## config.mk

```make
export PLATFORM = asap7
export DESIGN_NAME = fetch_pair_buffer
export DESIGN_NICKNAME = d
export VERILOG_FILES = /design/src/rtl/fetch_pair_buffer.sv
export SDC_FILE = /design/constraint.sdc
export NUM_CORES = 2
export LEC_CHECK = 0
export BUFFER_PORTS_ARGS = -buffer_cell BUFx4_ASAP7_75t_R
export CELL_PAD_IN_SITES_DETAIL_PLACEMENT = 1
export CELL_PAD_IN_SITES_GLOBAL_PLACEMENT = 1
export CORE_ASPECT_RATIO = 0.5
export CORE_MARGIN = 1
export CORE_UTILIZATION = 40
export CORNER = WC
export CTS_BUF_LIST = BUFx8_ASAP7_75t_R
export DETAILED_ROUTE_END_ITERATION = 6
export PLACE_DENSITY_LB_ADDON = 0.1
export SYNTH_ARGS = -nofsm -noshare
export SYNTH_HDL_FRONTEND = slang
export SYNTH_SLANG_ARGS = --single-unit
export TNS_END_PERCENT = 1
```

## constraint.sdc

```tcl
# times in ps, capacitances in fF
create_clock -name clk -period 910 [get_ports clk]
set_clock_uncertainty 20 [all_clocks]
set_input_delay 227.5 -clock clk [delete_from_list [all_inputs] [get_ports clk]]
set_output_delay 227.5 -clock clk [all_outputs]
set_load 0.5 [all_outputs]
```

## src/rtl/fetch_pair_buffer.sv

```systemverilog
// rtl/fetch_pair_buffer.sv - compacting 2-in/2-out instruction buffer between IF and dual-decode ID
// Optional feature: define FB_BYPASS_EN to forward a push straight to ID while the buffer is empty.
`ifndef INST_NOP
`define INST_NOP 32'h03400000
`endif

module fetch_pair_buffer #(
  parameter int DEPTH = 8,
  parameter int PTR_W = 3
) (
  input  logic        clk,
  input  logic        rst,
  input  logic        flush,
  input  logic        if_readygo,
  output logic        fb_allowin,
  input  logic [1:0]  if_fb_valid,
  input  logic [31:0] if_fb_pc0,
  input  logic [31:0] if_fb_pc1,
  input  logic [31:0] if_fb_inst0,
  input  logic [31:0] if_fb_inst1,
  input  logic [6:0]  if_fb_excp0,
  input  logic [6:0]  if_fb_excp1,
  output logic        fb_readygo,
  input  logic        id_allowin,
  output logic [1:0]  fb_id_valid,
  output logic [31:0] fb_id_pc0,
  output logic [31:0] fb_id_pc1,
  output logic [31:0] fb_id_inst0,
  output logic [31:0] fb_id_inst1,
  output logic [6:0]  fb_id_excp0,
  output logic [6:0]  fb_id_excp1
);

  // Room for a full two-instruction packet means at most DEPTH-2 entries occupied.
  localparam logic [PTR_W:0] ALLOW_MAX = (PTR_W+1)'(DEPTH - 2);
  localparam logic [PTR_W:0] TWO       = (PTR_W+1)'(2);

  logic [PTR_W-1:0] head_q, head_d;
  logic [PTR_W-1:0] tail_q, tail_d;
  logic [PTR_W:0]   count_q, count_d;

  logic [31:0] pc_q   [DEPTH];
  logic [31:0] pc_d   [DEPTH];
  logic [31:0] inst_q [DEPTH];
  logic [31:0] inst_d [DEPTH];
  logic [6:0]  excp_q [DEPTH];
  logic [6:0]  excp_d [DEPTH];

  logic [1:0]  npush;
  logic [1:0]  c_valid;
  logic [31:0] c_pc0, c_pc1, c_inst0, c_inst1;
  logic [6:0]  c_excp0, c_excp1;

  logic             push_en;
  logic             st_valid0;
  logic             st_valid1;
  logic             st_pop;
  logic [1:0]       npop;
  logic             byp_take;
  logic             wr_en;
  logic [PTR_W-1:0] head_p1;
  logic [PTR_W-1:0] tail_p1;

  // Compact the fetch packet so a lone slot1 instruction moves down into slot0.
  always_comb begin
    npush   = {1'b0, if_fb_valid[0]} + {1'b0, if_fb_valid[1]};
    c_valid = (npush == 2'd2) ? 2'b11 : ((npush == 2'd1) ? 2'b01 : 2'b00);
    c_pc0   = if_fb_valid[0] ? if_fb_pc0   : if_fb_pc1;
    c_inst0 = if_fb_valid[0] ? if_fb_inst0 : if_fb_inst1;
    c_excp0 = if_fb_valid[0] ? if_fb_excp0 : if_fb_excp1;
    c_pc1   = if_fb_pc1;
    c_inst1 = if_fb_inst1;
    c_excp1 = if_fb_excp1;
  end

  assign fb_allowin = (count_q <= ALLOW_MAX);
  assign push_en    = if_readygo && fb_allowin;
  assign st_valid0  = (count_q != '0);
  assign st_valid1  = (count_q >= TWO);
  assign head_p1    = head_q + PTR_W'(1);
  assign tail_p1    = tail_q + PTR_W'(1);
  assign st_pop     = st_valid0 && id_allowin;
  assign npop       = !st_pop ? 2'd0 : (st_valid1 ? 2'd2 : 2'd1);

`ifdef FB_BYPASS_EN
  logic byp_active;
  assign byp_active = push_en && !st_valid0 && (npush != 2'd0);
  assign byp_take   = byp_active && id_allowin;
`else
  assign byp_take   = 1'b0;
`endif

  // A bypassed packet that ID consumes in the same cycle is never stored.
  assign wr_en = push_en && !byp_take;

  // Present the two oldest entries; empty slots show a NOP with zero PC and exception.
  always_comb begin
    fb_id_valid = {st_valid1, st_valid0};
    fb_id_pc0   = st_valid0 ? pc_q[head_q]    : 32'h0;
    fb_id_inst0 = st_valid0 ? inst_q[head_q]  : `INST_NOP;
    fb_id_excp0 = st_valid0 ? excp_q[head_q]  : 7'h0;
    fb_id_pc1   = st_valid1 ? pc_q[head_p1]   : 32'h0;
    fb_id_inst1 = st_valid1 ? inst_q[head_p1] : `INST_NOP;
    fb_id_excp1 = st_valid1 ? excp_q[head_p1] : 7'h0;
`ifdef FB_BYPASS_EN
    if (byp_active) begin
      fb_id_valid = c_valid;
      fb_id_pc0   = c_pc0;
      fb_id_inst0 = c_inst0;
      fb_id_excp0 = c_excp0;
      fb_id_pc1   = c_valid[1] ? c_pc1   : 32'h0;
      fb_id_inst1 = c_valid[1] ? c_inst1 : `INST_NOP;
      fb_id_excp1 = c_valid[1] ? c_excp1 : 7'h0;
    end
`endif
    fb_readygo = fb_id_valid[0];
  end

  // Pointer and occupancy update; flush wins over any push or pop in the same cycle.
  always_comb begin
    head_d  = head_q;
    tail_d  = tail_q;
    count_d = count_q;
    if (flush) begin
      head_d  = '0;
      tail_d  = '0;
      count_d = '0;
    end else begin
      head_d  = head_q + PTR_W'(npop);
      if (wr_en) begin
        tail_d = tail_q + PTR_W'(npush);
      end
      count_d = count_q + (wr_en ? (PTR_W+1)'(npush) : '0) - (PTR_W+1)'(npop);
    end
  end

  // Payload write: compacted slot0 at tail, slot1 (only for full packets) at tail+1.
  always_comb begin
    pc_d   = pc_q;
    inst_d = inst_q;
    excp_d = excp_q;
    if (wr_en && !flush) begin
      if (npush != 2'd0) begin
        pc_d[tail_q]   = c_pc0;
        inst_d[tail_q] = c_inst0;
        excp_d[tail_q] = c_excp0;
      end
      if (npush == 2'd2) begin
        pc_d[tail_p1]   = c_pc1;
        inst_d[tail_p1] = c_inst1;
        excp_d[tail_p1] = c_excp1;
      end
    end
  end

  // Control state registers with synchronous reset.
  always_ff @(posedge clk) begin
    if (rst) begin
      head_q  <= '0;
      tail_q  <= '0;
      count_q <= '0;
    end else begin
      head_q  <= head_d;
      tail_q  <= tail_d;
      count_q <= count_d;
    end
  end

  // Payload storage, intentionally left unreset.
  always_ff @(posedge clk) begin
    pc_q   <= pc_d;
    inst_q <= inst_d;
    excp_q <= excp_d;
  end

endmodule

```

=== Word-level counts from Yosys, hierarchy flattened ===
Index checks and enable logic that the tools add are counted.

* Flip-flop bits (word level): 578
* Input bits: 149
* Output and inout bits: 146
* Logic and storage cells: 109

* Add/subtract/negate cells: 7
* Order comparisons: 8
* Equal/unequal tests: 1
* Mux-type cells: 53
* Bitwise gates (word level): 4
* Reductions and logical operators: 9

{| class="wikitable"
|+ Operators with widths
! operator !! number
|-
| 256-bit two-way mux || 6
|-
| 256-bit bitwise mux || 4
|-
| 32-bit two-way mux || 16
|-
| 32-bit binary-select mux with 3-bit select || 4
|-
| 32-bit demux with 3-bit select || 2
|-
| 56-bit two-way mux || 3
|-
| 56-bit bitwise mux || 2
|-
| 7-bit two-way mux || 9
|-
| 7-bit binary-select mux with 3-bit select || 2
|-
| 7-bit demux with 3-bit select || 2
|-
| 4-bit >= comparator, second input constant || 4
|-
| 3-bit inverter with 4-bit output || 4
|-
| 4-bit by 1-bit less-than comparator with 1-bit output, second input constant || 2
|-
| 3-bit by 1-bit adder with 3-bit output, second input constant || 2
|-
| 3-bit by 2-bit adder with 3-bit output || 2
|-
| 2-bit two-way mux || 3
|-
| 1-bit logical AND || 5
|-
| 4-bit by 2-bit adder with 4-bit output || 1
|-
| 4-bit by 2-bit >= comparator with 1-bit output, second input constant || 1
|-
| 4-bit by 3-bit less-or-equal comparator with 1-bit output, second input constant || 1
|-
| 4-bit nonzero test || 1
|-
| 4-bit by 2-bit subtractor with 4-bit output || 1
|-
| 1-bit by 1-bit adder with 2-bit output || 1
|-
| 2-bit equality test, second input constant || 1
|-
| other kinds (3) || 3
|}

=== Depth between registers and ports, before layout ===
* Word-level depth: 10
* Mapped depth: 13
* Gate-level depth less buffers: 11

=== Worst setup path before layout ===
No wires, ideal clock.

* Path kind: input-to-reg
* From: input port if_fb_valid[0]
* To: register count_q[3]
* Setup time: 28.5 ps
* Data arrival time: 704.9 ps
* Required time: 861.5 ps
* Slack: 156.7 ps
* Stages on the path: 13
* Path buffers: 3
* Cell sequence: BUFx6f -> BUFx4f -> BUFx2 -> XOR2x2 -> AND4x1 -> XOR2x2 -> OR2x2 -> FAx1 -> INVx1 -> FAx1 -> MAJx2 -> NAND2x1 -> INVx1

* Longest elaborated chain between the ends: 4

{| class="wikitable"
|+ Ends and longest elaborated chain
! what !! line !! text
|-
| start: declaration || 16 || <nowiki>input logic [1:0] if_fb_valid,</nowiki>
|-
| 1-bit by 1-bit adder with 2-bit output || 66 || <nowiki>npush = {1'b0, if_fb_valid[0]} + {1'b0, if_fb_valid[1]};</nowiki>
|-
| 2-bit two-way mux || 133 || <nowiki>count_d = count_q + (wr_en ? (PTR_W+1)'(npush) : '0) - (PTR_W+1)'(npop);</nowiki>
|-
| 4-bit by 2-bit adder with 4-bit output || 133 ||
|-
| 4-bit by 2-bit subtractor with 4-bit output || 133 ||
|-
| end signal: assignment || 165 || <nowiki>count_q <= count_d;</nowiki>
|-
| end: declaration || 40 || <nowiki>logic [PTR_W:0] count_q, count_d;</nowiki>
|}

Every way passes these cells.
A chain may end at the register's enable or synchronous reset.

=== Worst setup path after layout ===
* From: register head_q[0]
* To: output port fb_id_excp1[3]

* Longest elaborated chain between the ends: 6

{| class="wikitable"
|+ Ends and longest elaborated chain
! what !! line !! text
|-
| start: declaration || 38 || <nowiki>logic [PTR_W-1:0] head_q, head_d;</nowiki>
|-
| start signal: assignment || 159 || <nowiki>head_q <= '0;</nowiki>
|-
| start signal: assignment || 163 || <nowiki>head_q <= head_d;</nowiki>
|-
| 3-bit by 1-bit adder with 3-bit output || 80 || <nowiki>assign head_p1 = head_q + PTR_W'(1);</nowiki>
|-
| 3-bit inverter with 4-bit output (not written as such) || 104 || <nowiki>fb_id_excp1 = st_valid1 ? excp_q[head_p1] : 7'h0;</nowiki>
|-
| 7-bit binary-select mux with 3-bit select || 104 ||
|-
| 7-bit two-way mux (not written as such) (2 in series) || 104 ||
|-
| 7-bit two-way mux || 104 ||
|-
| end: declaration || 31 || <nowiki>output logic [6:0] fb_id_excp1</nowiki>
|}

Every way passes these cells. The select of a mux whose other input is x is not followed.

==> flow_summary.ini <==
[synth]
ys.flop_type = DFFHQNx1
synth.net_count = 4603
synth.avg_cell_area_um2 = 0.1270
synth_area_um2 = 565.2
yosysWarnings = 1
synth-seq-area-share_pct = 29.82
ys_types = 43
syn-instance-count = 4450
async_reset_ff_share_pct = 0
synth-seq-cells = 578

[clock_network]
hold_buffers = 0
clock_latency_ps = 140
cts_made_buffers = 72
cts_root_buffer = BUFx8
cts.path.max_buffers = 3
htreeDepth = 3
clock-sinks = 578
cts_tree = built
cts.reportedPaths.clkPinSlew_ps = 24

[timing]
finalSetupTns_ps = -12.19
min_period_over_period_pct = 100.6
max_freq_ghz = 1.092
hold_violations = 0
setup_viol = 3
tightest_slew_ps = 288.3
period_needed_ps = 915.7
slew_viol_final = 0
relSlewSlack_pct = 9.914
rsz0062_at_grt = yes
hold_slack_ps = 56.12
fin_ws_ps = -5.655

[power_and_ir_drop]
peakVddDrop_mv = 1.294
p_leak_nw = 7555
powerDensity_nw_per_um2 = 3040

[finish]
syn_to_final_growth_pct = 1.886
diodes = 0
drive_gt1_share_pct = 29.99
fin_util_pct = 41.00
mostFrequentLayoutCells = DFFHQNx1 (575), INVx1 (404), AO32x1 (385)
final_common_cell = DFFHQNx1
fillers = 8261
final_cells = 4467
nNetsFinal = 4268
fin_area_um2 = 575.9

[detailed_routing]
drc = 0
wl_m3_mm = 10.78
routed_wirelength_mm = 23.15
ant_nets = 0
routedWlPerCell_um = 5.181
drt-m2-wl_mm = 8.317
vias = 49780
drtPass1Iterations = 5
drtIter0Drc = 1390
vias_per_cell = 11.14
routed-wl-m4_mm = 3.274

[run_status]
violations = setup timing
status = finished, violations left

[global_route]
grt_remaining_overflow = 0
grt_use_total_pct = 16.82
grt_pass1_vias = 41760
grt_max_degree = 97
grt_first_pass_wirelength_mm = 30.99

[worst_hold_path]
holdCritStartpoint = pc_q[81]$_DFFE_PP_
hold_class = flop to flop

[floorplan]
io_pins = 295
num_rows = 98
core_area_um2 = 1405
start_util_pct = 40.24
dieArea_um2 = 1577
die_w_um = 55.16
dieHeight_um = 28.58

[placed_design]
portBuffers = 294
place.gp.congestion = 0.5915
place_inst = 4317
dpl.hpwl_mm = 14.04
place_area_um2 = 553.9

[run]
maxCapViolations = 0

[setup_path]
startpoint = head_q[0]$_SDFF_PP0_
cp.arrival_ps = 668
worstSetupPathType = flop to primary output
required_ps = 663
cp-end-kind = primary output
reg2reg_from = count_q[1]$_SDFF_PP0_
cp_max_fo = 35
start_kind = flop
[cell families (layout without fill, tap and decap cells)]
logic type      Yosys count  in the layout  synth area share (%)
fa+ha+maj                 5              5                0.1677
xor+xnor                  7              7                0.1986
buf+inv                1304           1025                 15.48
simple gates            580            580                 9.075
flops                   578            578                 29.82
compound gates         1976           1976                 45.26
[sequential cells by signal (all words and copies together), names as in the netlist]
register  cells
inst_q      256
pc_q        256
excp_q       56
count_q       4
head_q        3
tail_q        3
[critical path: stages (launching register included)]
cell and delay, ps:
DFFHQNx3 123, INVx6 49, BUFx4f 64, OA211x2 97
OR3x1 46, OA211x2 57, BUFx4 42
[metrics by stage]
stage,setup WS (ps),total power [mW]
floorplan,156.7,1.177
global placement,88.27,1.247
detailed placement,93.61,1.251
CTS,-14.94,1.745
global route,-19.77,1.795
finish,-5.655,1.751
[metal layers]
layer	GRT usage [%]	up-vias	share of wire, %
M1	-	15720	-
M2	39.55	28380	36
M3	33.00	4972	47
M4	6.149	703	14
M5	3.351	9	3.2
M6	0.2093	0	0.13
M7	0	-	0
[cells in the mapped netlist (32+ instances only)]
cell | n | area share, %
AO32x1 | 385 | 7.9
OR3x1 | 63 | 0.98
AND2x2 | 185 | 2.9
AO221x1 | 79 | 2.0
BUFx2 | 821 | 11
DFFHQNx1 | 578 | 30
AO21x1 | 201 | 3.1
OA211x2 | 257 | 5.3
AOI21x1 | 52 | 1.1
AO22x1 | 39 | 0.91
AOI22x1 | 372 | 9.6
NAND2x1 | 237 | 3.7
INVx1 | 386 | 3.0
OA21x2 | 73 | 1.3
BUFx3 | 63 | 0.98
AO222x2 | 32 | 0.99
OAI22x1 | 375 | 9.7
[report_power, final]
group          internal, mW  switching, mW  leakage [nW]
Combinational         0.228          0.226          5440
Sequential            0.717         0.0589          1790
Clock                 0.274          0.239           326
[worst paths after layout]
check                     endpoint  slack (ps)  depth (start not counted)
max                 fb_id_excp1[3]          -6                          6
min             pc_q[81]$_DFFE_PP_          56                          1
max reg2reg  count_q[3]$_SDFF_PP0_         180                         12
min reg2reg     pc_q[81]$_DFFE_PP_          56                          1
[layout make-up]
| cell class | instances | area, um2 | share of cell area (%) |
|---|---|---|---|
| clock inverter | 38 | 2.012 | 0.3494 |
| multi-input combinational | 2568 | 309.8 | 53.80 |
| clock buffer | 92 | 16.10 | 2.795 |
| inverter | 387 | 17.25 | 2.995 |
| timing repair buffer | 508 | 53.45 | 9.281 |
| sequential | 578 | 168.6 | 29.28 |
| tap | 296 | 8.631 | 1.499 |
[repair_timing]
action | CTS | global route
resized for setup | 12 | 52
cloned | 0 | 1
setup endpoints to repair | 138 | 86
pin swaps | 0 | 4
setup buffers | 13 | 6
Power figures use the tool's default switching activity.
